--- config.mk ---
export PLATFORM = ihp-sg13g2
export DESIGN_NAME = ticket_vendor
export DESIGN_NICKNAME = d
export VERILOG_FILES = /design/src/rtl/ticket_vendor.sv
export SDC_FILE = /design/constraint.sdc
export NUM_CORES = 1
export LEC_CHECK = 0
export BUFFER_PORTS_ARGS = -buffer_cell sg13g2_buf_2
export CAP_MARGIN = 30
export CELL_PAD_IN_SITES_DETAIL_PLACEMENT = 1
export CELL_PAD_IN_SITES_GLOBAL_PLACEMENT = 1
export CORE_UTILIZATION = 35
export DETAILED_ROUTE_END_ITERATION = 8
export HOLD_SLACK_MARGIN = 0.12
export PLACE_DENSITY = 0.67
export SETUP_SLACK_MARGIN = 0.2
export SLEW_MARGIN = 25
export SYNTH_ARGS = -nofsm -noshare
export SYNTH_HDL_FRONTEND = slang
export SYNTH_SLANG_ARGS = --single-unit
--- constraint.sdc ---
create_clock -name clk -period 1.1 [get_ports clk]
set_clock_uncertainty 0.1 [all_clocks]
set_input_delay 0.275 -clock clk [delete_from_list [all_inputs] [get_ports clk]]
set_output_delay 0.275 -clock clk [all_outputs]
set_load 0.01 [all_outputs]
--- src/rtl/ticket_vendor.sv ---
// Binary-credit ticket vendor: one dispense pulse per sale, one return_sig pulse per UNIT of change, cancel refund, over-limit reject.
// Define TICKET_SALES_CNT_EN to add the saturating tickets_sold counter.
module ticket_vendor #(
  parameter int PRICE      = 30,
  parameter int UNIT       = 10,
  parameter int TEN_VAL    = 10,
  parameter int TWENTY_VAL = 20,
  parameter int MAX_CREDIT = 60,
  parameter int CREDIT_W   = 8,
  parameter int CNT_W      = 16
) (
  input  logic                clk,
  input  logic                clear,
  input  logic                ten,
  input  logic                twenty,
  input  logic                cancel,
  output logic                ready,
  output logic                bill,
  output logic                dispense,
  output logic                return_sig,
  output logic                reject,
  output logic [CREDIT_W-1:0] credit
`ifdef TICKET_SALES_CNT_EN
  ,
  output logic [CNT_W-1:0]    tickets_sold
`endif
);

  if (PRICE <= 0 || UNIT <= 0 || TEN_VAL <= 0 || TWENTY_VAL <= 0 ||
      (PRICE % UNIT) != 0 || (TEN_VAL % UNIT) != 0 || (TWENTY_VAL % UNIT) != 0 ||
      MAX_CREDIT < PRICE || CREDIT_W < 1 || CREDIT_W > 31 || CNT_W < 1 ||
      (MAX_CREDIT + TWENTY_VAL) >= (1 << CREDIT_W)) begin : g_param_check
    $error("ticket_vendor: illegal parameter combination");
  end

  localparam logic [1:0] ST_RDY  = 2'd0;
  localparam logic [1:0] ST_BILL = 2'd1;
  localparam logic [1:0] ST_DISP = 2'd2;
  localparam logic [1:0] ST_RTN  = 2'd3;

  localparam logic [CREDIT_W-1:0] PRICE_C  = CREDIT_W'(PRICE);
  localparam logic [CREDIT_W-1:0] UNIT_C   = CREDIT_W'(UNIT);
  localparam logic [CREDIT_W-1:0] TEN_C    = CREDIT_W'(TEN_VAL);
  localparam logic [CREDIT_W-1:0] TWENTY_C = CREDIT_W'(TWENTY_VAL);
  localparam logic [CREDIT_W-1:0] MAX_C    = CREDIT_W'(MAX_CREDIT);

  logic [1:0]          state_q, state_d;
  logic [CREDIT_W-1:0] credit_q, credit_d;
  logic                reject_q, reject_d;

  logic                coin_vld;
  logic [CREDIT_W-1:0] coin_val;
  logic [CREDIT_W-1:0] sum;
  logic [CREDIT_W-1:0] after_price;
  logic [CREDIT_W-1:0] after_unit;

  // ten takes precedence when both coin strobes arrive together
  assign coin_vld    = ten | twenty;
  assign coin_val    = ten ? TEN_C : TWENTY_C;
  assign sum         = credit_q + coin_val;
  assign after_price = credit_q - PRICE_C;
  assign after_unit  = credit_q - UNIT_C;

  always_comb begin
    state_d  = state_q;
    credit_d = credit_q;
    reject_d = 1'b0;
    case (state_q)
      ST_RDY, ST_BILL: begin
        if (coin_vld) begin
          if (sum > MAX_C) begin
            reject_d = 1'b1;
          end else begin
            credit_d = sum;
            state_d  = (sum >= PRICE_C) ? ST_DISP : ST_BILL;
          end
        end else if (cancel && state_q == ST_BILL) begin
          state_d = ST_RTN;
        end
      end
      ST_DISP: begin
        reject_d = coin_vld;
        credit_d = after_price;
        state_d  = (after_price == '0) ? ST_RDY : ST_RTN;
      end
      ST_RTN: begin
        reject_d = coin_vld;
        credit_d = after_unit;
        state_d  = (after_unit == '0) ? ST_RDY : ST_RTN;
      end
      default: begin
        state_d  = ST_RDY;
        credit_d = '0;
      end
    endcase
  end

  always_ff @(posedge clk) begin
    if (clear) begin
      state_q  <= ST_RDY;
      credit_q <= '0;
      reject_q <= 1'b0;
    end else begin
      state_q  <= state_d;
      credit_q <= credit_d;
      reject_q <= reject_d;
    end
  end

  assign ready      = (state_q == ST_RDY);
  assign bill       = (state_q == ST_BILL);
  assign dispense   = (state_q == ST_DISP);
  assign return_sig = (state_q == ST_RTN);
  assign reject     = reject_q;
  assign credit     = credit_q;

`ifdef TICKET_SALES_CNT_EN
  logic [CNT_W-1:0] sold_q;

  always_ff @(posedge clk) begin
    if (clear) begin
      sold_q <= '0;
    end else if (state_q == ST_DISP && sold_q != {CNT_W{1'b1}}) begin
      sold_q <= sold_q + CNT_W'(1);
    end
  end

  assign tickets_sold = sold_q;
`endif

endmodule

### After elaboration in Yosys (flattened, before gate mapping)

Cells that the tools add are included.
Widths: inputs -> output; s select.

| word-level totals | value |
|---|---|
| output and inout bits | 13 |
| word-level logic and storage cells | 38 |
| input bits | 5 |
| bits in registers | 11 |

| cells by class | value |
|---|---|
| bitwise logic cells | 1 |
| reduce and logical (&&, ||, !) cells | 8 |
| $lt $le $gt $ge | 2 |
| mux-type cells | 14 |
| equal/unequal tests | 7 |
| add/sub/neg operators | 3 |

Operators with widths:

| cell | number |
|---|---|
| $pmux 8 s3 | 1 |
| $logic_not 8->1 | 2 |
| $mux 8 | 2 |
| $mux 2 | 6 |
| $add 8x5->8 | 1 |
| $ge 8x5->1 const B | 1 |
| $gt 8x6->1 const B | 1 |
| $sub 8x4->8 const B | 1 |
| $sub 8x5->8 const B | 1 |
| $ne 3x3->1 const B | 2 |
| $pmux 2 s3 | 1 |
| $mux 5 | 1 |
| $eq 2x2->1 const B | 2 |
| $ne 2x2->1 const B | 2 |
| $reduce_and 2->1 | 2 |
| $reduce_or 2->1 | 2 |
| $eq 2x1->1 const B | 1 |
| $logic_not 2->1 | 1 |
| $mux 1 | 2 |
| $pmux 1 s2 | 1 |
| $logic_and 1x1->1 | 1 |
| $or 1x1->1 | 1 |

### Depth between registers and ports, before layout

Gate-level depths: netlist of run 1.

| depth | value |
|---|---|
| depth after elaboration | 7 |
| mapped depth | 8 |
| depth with buffers taken out | 7 |

### Worst setup path before layout of run 1

No wires, ideal clock.

| timing | value |
|---|---|
| kind | flip-flop to flip-flop |
| start point | register credit_q[3] (netlist: credit[3]) |
| end point | register credit_q[4] (netlist: credit[4]) |
| required time | 0.878 ns |
| period minus slack after synthesis | 1.194 ns |
| library setup time | 0.122 ns |
| stages on the path, launching flop included | 7 |
| slack | -0.094 ns |
| buffers on the path | 0 |
| data arrival time | 0.973 ns |
| path through | dfrbpq_1 -> nor2b_2 -> o21ai_1 -> a21oi_2 -> a21oi_2 -> a221oi_1 -> mux2_1 |

| between the ends | value |
|---|---|
| longest elaborated chain between the ends | 4 |
| elaborated cells on any way between the ends | 9 |
| classes of those cells | add/sub: 3; order compare: 1; eq/ne: 1; mux: 3; reduce/logical: 1 |

Ends and longest elaborated chain:

| what | RTL line | text |
|---|---|---|
| start: declaration | 48 | `logic [CREDIT_W-1:0] credit_q, credit_d;` |
| start signal: assignment | 105 | `credit_q <= credit_d;` |
| $add 8x5->8 | 60 | `assign sum = credit_q + coin_val;` |
| $gt 8x6->1 / $mux 8 (equally long branches) | 71 | `if (sum > MAX_C) begin` |
| $ne 2x2->1 (no source line) / $mux 8 (equally long branches) | n/a |  |
| $reduce_and 2->1 (no source line) / $pmux 8 s3 (equally long branches) | n/a |  |

Parallel ways exist; a longest one is shown, timed or not. The select of a mux whose other input is x is not followed.
A chain may end at the register's enable or synchronous reset.

### Worst setup path after layout of run 1

| timing | value |
|---|---|
| start point | register credit_q[1] (netlist: credit[1]) |
| end point | register credit_q[7] (netlist: credit[7]) |

The elaborated chain is that of the path after synthesis.

==> results.cfg, run 1 <==
[power]
ir_drop_mv = 7.10
p_leak_nw = 128
total_power_w = 0.00342
powerDensity_nw_per_um2 = 1240

[critical_path]
crit_end = credit[7]
path_class = flip-flop to flip-flop
critPathLaunch = credit[1]
worst_setup_path_end_kind = flip-flop
cp.required_ps = 1040
regToRegEndpoint = credit[7]
cp_max_fo = 4
reg2reg_slack_ps = -250
crit_path_start_kind = flip-flop
worstReg2RegStart = credit[1]
reg2reg_depth = 10
arrival_ps = 1290

[grt]
grt_usage_pct = 6.67
grt_pass1_wl_mm = 8.05
gr-total-overflow = 0
antenna_found_initial = 0
first_global_vias = 1190
grt_max_degree = 9

[yosys]
synth-compound-area-share_pct = 16.6
synth_top_area_share_pct = 27.2
synth.most_common_cell = nand2_1
yosysSeqAreaShare_pct = 27.2
synthFlopType = dfrbpq_1
synthSimpleGateAreaFrac_pct = 33.4
synth_comb_area_leader = simple AND/OR/NAND/NOR gates
syn_inst = 133
ys_top_cells_by_count = nand2_1 (14), nor2_1 (13), dfrbpq_1 (10), o21ai_1 (10)
synth.distinct_cells = 33
synthXorXnorAreaFrac_pct = 1.61
syn-cell-area_um2 = 1800
synth_top_area_cell = dfrbpq_1
synth_area_leaders = dfrbpq_1 (27%), mux2_1 (8.1%), buf_8 (7.9%)
avgSynthCellArea_um2 = 13.5
yosys_register_bits = 10
synth_warnings = 1
synthMuxAreaShare_pct = 8.07

[floorplan]
rows = 18
coreArea_um2 = 4830
tap_cells = 0
die-area_um2 = 11400
initial_core_util_pct = 37.2
die_w_um = 107
fp.dieH_um = 107
ios = 18

[flow_run]
maxCapViolations = 0

[clock_tree]
cts_buffer_depth = 2
cts.sinks = 10
cts_buffers = 3
postCtsHoldBufs = 0
clk_latency_ps = 170
cts_tree = done
h-tree-depth = 1
cts_root_buffer = buf_4
clk_pin_slew_worst_paths_ps = 50

[finish]
post-route-util_pct = 56.9
nets = 221
diodes = 0
num-fill-cells = 357
synthToLayoutAreaGrowth_pct = 52.9
drive_gt1_share_pct = 31.6
fin_area_um2 = 2750

[run_status]
status = finished, violations left
violations = setup timing

[drt]
drc = 0
vias = 1257
postRouteAntennaNets = 0
wl_per_cell_um = 26.6
drtIter0Drc = 57
first_pass_iters = 4
viasPerCell = 5.85
routed_wl_mm = 5.71

[timing]
drv_fanout = 0
rsz0062_at_grt = true
fin_ws_ps = -254
finalSetupViolations = 13
fmax_ghz = 0.738
tightestPinTransition_ps = 262
hold_viol = 0
relSlewSlack_pct = 89.6
min_period_over_period_pct = 123
timing.hold.ws_ps = 214
period_minus_slack_ps = 1350
slew_violations = 0

[min_path]
hp-class = input port to flip-flop
min_path_cells = 2

[placed_design]
place_congestion = 0.456
dp_hpwl_mm = 3.59
place.port_buffers = 16
place_area_um2 = 2160
final cells by class:
class                           count  area, µm²  share of cell area, %
Clock buffer                        4       50.8                   1.85
Inverter                            2       12.7                  0.461
Multi-Input combinational cell    107       1120                   40.7
Sequential cell                    10        506                   18.4
Tie cell                           11       79.8                   2.90
Timing Repair Buffer               81        982                   35.7
cells in the final DEF, fill, tap and decap left out, types with 2 or more instances in the layout:
cell      synthesis  routed
a21o_1            3       2
a21oi_1           8       6
a21oi_2           2       4
a22oi_1           5       5
and2_1            3       3
buf_1             1      42
buf_16            0       2
buf_2             2      19
buf_4             2       6
buf_8             6      16
dfrbpq_2          0       9
mux2_1            8       8
nand2_1          14      13
nand2b_1          6       5
nand3_1           8       8
nand3b_1          3       3
nor2_1           13      11
nor2_2            0       2
nor2b_1           8       5
nor2b_2           1       4
nor3_1            5       4
nor4_1            2       2
o21ai_1          10      10
tiehi             1      10
logic make-up after synthesis:
family | after synthesis
simple gates | 68
compound gates | 29
buf+inv | 14
flops | 10
mux | 8
xor+xnor | 2
other cells | 2
state kept, by name (all words and copies together) (netlist names):
signal / flops
credit: 7
reject: 1
state_q: 2
worst min path at each step:
stage | to | start
2_1_floorplan | credit[7] | credit[7]
3_3_place_gp | credit[7] | credit[7]
3_5_place_dp | credit[7] | credit[7]
4_1_cts | credit[7] | clear
5_1_grt | credit[6] | clear
6_report | credit[6] | clear
repair_timing:
item	4_1_cts	5_1_grt
setup buffers	12	9
pin swaps	10	7
resized for setup	34	24
setup endpoints to repair	21	21
gates cloned	0	0
routing by layer:
| layer | routed length [µm] | GRT usage (%) | vias to the layer above |
|---|---|---|---|
| Metal5 | 5 | 0 | - |
| Metal4 | 388 | 0.389 | 2 |
| Metal3 | 2120 | 8.63 | 58 |
| Metal2 | 3200 | 19.0 | 576 |
| Metal1 | - | - | 621 |
critical path, cell delays in order (launching register included):
cell and delay [ps]:
dfrbpq_2 210, buf_2 90, buf_8 80, buf_8 70, nand3_1 30, nand2_1 70
a22oi_1 110, buf_1 120, nand3b_1 90, nand3_1 120, a21oi_1 120
per-stage QoR:
stage                     worst slack, ps  cells  setup TNS [ps]
final                                -254    215           -1640
after CTS                            -115    206            -973
after floorplan                     -34.9    142            -162
after global placement               -225    190           -1810
after global routing                 -306    215           -2500
after detailed placement             -250    190           -2070
power breakdown:
| part | total (W) | switching [W] | internal, W |
|---|---|---|---|
| combinational | 0.00235 | 0.000995 | 0.00136 |
| sequential | 0.000862 | 0.000125 | 0.000737 |
| clock | 0.000208 | 0.0000977 | 0.000111 |
No activity file was read; power rests on OpenSTA's default activity.
==> inputs of run 2 (changes only) <==
--- a/config.mk
+++ b/config.mk
@@ -9,10 +9,11 @@
 export CAP_MARGIN = 30
 export CELL_PAD_IN_SITES_DETAIL_PLACEMENT = 1
 export CELL_PAD_IN_SITES_GLOBAL_PLACEMENT = 1
-export CORE_UTILIZATION = 35
+export CORE_UTILIZATION = 41
+export CTS_BUF_LIST = sg13g2_buf_8
 export DETAILED_ROUTE_END_ITERATION = 8
 export HOLD_SLACK_MARGIN = 0.12
-export PLACE_DENSITY = 0.67
+export PLACE_DENSITY = 0.77
 export SETUP_SLACK_MARGIN = 0.2
 export SLEW_MARGIN = 25
 export SYNTH_ARGS = -nofsm -noshare
==> results.cfg, run 2 (same netlist as run 1, synthesis figures left out) <==
[clock_tree]
cts_root_buffer = buf_8
cts.sinks = 10
cts_buffer_depth = 2
clk_latency_ps = 130
postCtsHoldBufs = 0
clk_pin_slew_worst_paths_ps = 30
h-tree-depth = 1
cts_tree = done
cts_buffers = 3

[drt]
first_pass_iters = 4
wl_per_cell_um = 30.4
postRouteAntennaNets = 0
vias = 1285
drc = 0
viasPerCell = 6.27
routed_wl_mm = 6.23
drtIter0Drc = 132

[timing]
fmax_ghz = 0.790
min_period_over_period_pct = 115
hold_viol = 0
period_minus_slack_ps = 1270
tightestPinTransition_ps = 216
slew_violations = 0
fin_ws_ps = -166
relSlewSlack_pct = 91.4
drv_fanout = 0
finalSetupViolations = 11
rsz0062_at_grt = true
timing.hold.ws_ps = 255

[finish]
most-common-layout-cells = buf_1 (27), buf_2 (24), buf_8 (18), nand2_1 (12), nor2_1 (11)
post-route-util_pct = 66.2
final_cells = 205
nets = 211
drive_gt1_share_pct = 37.1
num-fill-cells = 292
final_common_cell = buf_1
diodes = 0
fin_area_um2 = 2800
largest_reg_flops = 7
synthToLayoutAreaGrowth_pct = 55.3

[critical_path]
worst_setup_path_end_kind = flip-flop
reg2reg_depth = 7
cp.required_ps = 1010
cp_max_fo = 6
arrival_ps = 1170
path_class = flip-flop to flip-flop
crit_path_start_kind = flip-flop

[placed_design]
dp_hpwl_mm = 3.84
dp.cells = 187
place.port_buffers = 16
place_congestion = 0.463
place_area_um2 = 2180

[run_status]
status = finished, violations left
violations = setup timing

[floorplan]
die_w_um = 101
coreArea_um2 = 4230
fp.dieH_um = 101
rows = 17
tap_cells = 0
ios = 18
initial_core_util_pct = 42.6
die-area_um2 = 10300

[min_path]
hp-class = input port to flip-flop
min_path_cells = 2

[power]
ir_drop_mv = 8.29
powerDensity_nw_per_um2 = 1290
total_power_w = 0.00360
p_leak_nw = 91.5

[grt]
grt_pass1_wl_mm = 8.50
gr-total-overflow = 0
antenna_found_initial = 0
grt_max_degree = 9
first_global_vias = 1195
grt_usage_pct = 7.64

[flow_run]
maxCapViolations = 0
==> run 2: cell types whose count changed in the layout (fill, tap and decap cells not counted), sizes merged <==
cell / change
inv: +1
buf: -11
==> run 2: layer usage <==
layer | vias up | wire [µm] | share of wire [%] | global-route usage (%)
Metal5 | - | 0 | 0 | 0
Metal4 | 0 | 564 | 9.1 | 0
Metal3 | 74 | 2190 | 35 | 9.09
Metal2 | 612 | 3470 | 56 | 23.6
Metal1 | 599 | - | - | -
==> run 2: power by group <==
group / internal [W] / total (W) / switching (W)
combinational: 0.00137 / 0.00241 / 0.00104
sequential: 0.000737 / 0.000870 / 0.000134
clock: 0.000204 / 0.000317 / 0.000113
total: 0.00231 / 0.00360 / 0.00129
==> run 2: worst paths after layout <==
path	start	slack [ps]	end
hold reg to reg	credit[7]	310	credit[7]
setup reg to reg	credit[1]	-170	state_q[1]
setup / recovery	credit[1]	-170	state_q[1]
hold / removal	clear	260	credit[7]
==> run 2: final cells by class <==
| type | instances | area [µm²] | share of cell area (%) |
|---|---|---|---|
| Sequential cell | 10 | 504 | 18.0 |
| Inverter | 2 | 12.7 | 0.454 |
| Tie cell | 11 | 79.8 | 2.86 |
| Clock inverter | 1 | 5.44 | 0.195 |
| Timing Repair Buffer | 71 | 963 | 34.5 |
| Clock buffer | 3 | 70.8 | 2.53 |
| Multi-Input combinational cell | 107 | 1160 | 41.5 |
==> run 2: per-stage QoR <==
step	setup slack, ps	TNS [ps]
finish	-166	-1240
global route	-280	-2330
CTS	-112	-796
detailed placement	-275	-2060
global placement	-188	-1590
floorplan	-34.9	-162
==> run 2: worst max-delay path, stage by stage (launching register included) <==
cell      delay (ps)
dfrbpq_2         220
buf_2            130
nand2_1          100
nand2b_1         120
a21oi_1          110
nor3_1            60
o21ai_1          100
and4_1           200
==> run 2: timing repair <==
item,CTS,global route
setup buffers,8,6
pin swaps,13,8
endpoints found under the hold margin,0,0
endpoints found under the setup margin,19,18
resized for setup,44,12
==> inputs of run 3 (changes only) <==
--- a/config.mk
+++ b/config.mk
@@ -14,7 +14,6 @@
 export DETAILED_ROUTE_END_ITERATION = 8
 export HOLD_SLACK_MARGIN = 0.12
 export PLACE_DENSITY = 0.77
-export SETUP_SLACK_MARGIN = 0.2
 export SLEW_MARGIN = 25
 export SYNTH_ARGS = -nofsm -noshare
 export SYNTH_HDL_FRONTEND = slang
==> results.cfg, run 3 (same netlist as run 1, synthesis figures left out) <==
[floorplan]
ios = 18
rows = 17
initial_core_util_pct = 42.6
coreArea_um2 = 4230
die-area_um2 = 10300
tap_cells = 0
fp.dieH_um = 101
die_w_um = 101

[timing]
slew_violations = 0
rsz0062_at_grt = true
fmax_ghz = 0.780
relSlewSlack_pct = 90.1
period_minus_slack_ps = 1280
tightestPinTransition_ps = 248
min_period_over_period_pct = 117
hold_viol = 0
finalSetupViolations = 10
drv_fanout = 0
fin_ws_ps = -183
final.setup.tns_ps = -1440

[placed_design]
pre_cts_ws_ps = -317
place.port_buffers = 16
dp.cells = 187
dp_hpwl_mm = 3.64
place_congestion = 0.462

[finish]
post-route-util_pct = 57.8
most-common-layout-cells = buf_1 (31), buf_2 (30), nand2_1 (12), nor2_1 (11)
drive_gt1_share_pct = 31.2
final_common_cell = buf_1
num-fill-cells = 332
largest_reg_flops = 7
final_cells = 202
synthToLayoutAreaGrowth_pct = 35.7
diodes = 0
nets = 208

[grt]
grt_usage_pct = 6.49
first_global_vias = 1159
grt_pass1_wl_mm = 7.46
grt_max_degree = 9
gr-total-overflow = 0
antenna_found_initial = 0

[drt]
vias = 1207
drc = 0
first_pass_iters = 4
wl_per_cell_um = 25.8
viasPerCell = 5.98
routed_wl_mm = 5.21
drtIter0Drc = 105
postRouteAntennaNets = 0

[power]
p_leak_nw = 102
powerDensity_nw_per_um2 = 1240
ir_drop_mv = 10.2
total_power_w = 0.00302

[clock_tree]
postCtsHoldBufs = 0
cts.sinks = 10
cts_buffers = 3
clk_latency_ps = 130
cts_root_buffer = buf_8
cts_tree = done
clk_pin_slew_worst_paths_ps = 30
cts_buffer_depth = 2
h-tree-depth = 1

[critical_path]
reg2reg_depth = 6
worst_setup_path_end_kind = flip-flop
worstReg2RegStart = credit[1]
crit_end = credit[5]
arrival_ps = 1190
critPathLaunch = credit[1]
reg2reg_slack_ps = -180
cp_max_fo = 4
regToRegEndpoint = credit[5]
path_class = flip-flop to flip-flop
crit_path_start_kind = flip-flop
cp.required_ps = 1010

[run_status]
status = finished, violations left
violations = setup timing

[min_path]
hp-class = input port to flip-flop

[flow_run]
maxCapViolations = 0
## run 3: changes by cell type in the layout (fill, tap and decap cells not counted)
| cell | before | now |
|---|---|---|
| buf_1 | 27 | 31 |
| buf_4 | 1 | 2 |
| nor3_2 | 2 | 1 |
| nor3_1 | 3 | 4 |
| buf_16 | 4 | 0 |
| buf_2 | 24 | 30 |
| nor4_2 | 2 | 0 |
| dfrbpq_2 | 8 | 6 |
| inv_2 | 1 | 0 |
| dfrbpq_1 | 2 | 4 |
| buf_8 | 18 | 8 |
| inv_1 | 2 | 3 |
| nor4_1 | 0 | 2 |
## run 3: worst min-delay path by stage
stage	startpoint	end	cells past startpoint
floorplan	credit[7]	credit[7]	2
global placement	credit[7]	credit[7]	3
detailed placement	credit[7]	credit[7]	3
CTS	clear	credit[7]	2
global route	clear	credit[6]	2
finish	clear	state_q[0]	2
## run 3: metrics by stage
| step | area (µm²) | hold slack, ps |
|---|---|---|
| floorplan | 1900 | 281 |
| global placement | 2140 | 346 |
| detailed placement | 2140 | 359 |
| CTS | 2290 | 249 |
| global route | 2440 | 271 |
| finish | 2440 | 270 |
## run 3: routing by layer
metal | wire (µm) | track usage [%] | up-vias
Metal5 | 0 | 0 | -
Metal1 | - | - | 591
Metal3 | 1980 | 8.40 | 38
Metal2 | 2960 | 19.1 | 578
Metal4 | 275 | 0 | 0
## run 3: layout make-up
type	instances	area, µm²	area share (%)
flip-flops and latches	10	501	20.5
multi-input cells	107	1130	46.3
clock inverters	1	5.44	0.223
repair buffers	68	644	26.4
clock buffers	3	70.8	2.90
inverters	2	10.9	0.446
tie cells	11	79.8	3.27
## run 3: critical path, cell delays in order, from the launching register on
cell and delay [ps]:
dfrbpq_2 210, and2_1 80, o21ai_1 170, a21oi_2 120, a21o_2 190, a22oi_1 110, mux2_1 180
## run 3: timing repair
action                     4_1_cts  5_1_grt
pin swaps                        6       13
setup buffers                    3        8
gates resized for setup         14       19
setup endpoints to repair       13       13
## run 3: power breakdown
group | total (W) | internal, W | switching [W]
sequential | 0.000853 | 0.000731 | 0.000122
clock | 0.000317 | 0.000204 | 0.000113
combinational | 0.00185 | 0.000962 | 0.000890
total | 0.00302 | 0.00190 | 0.00112
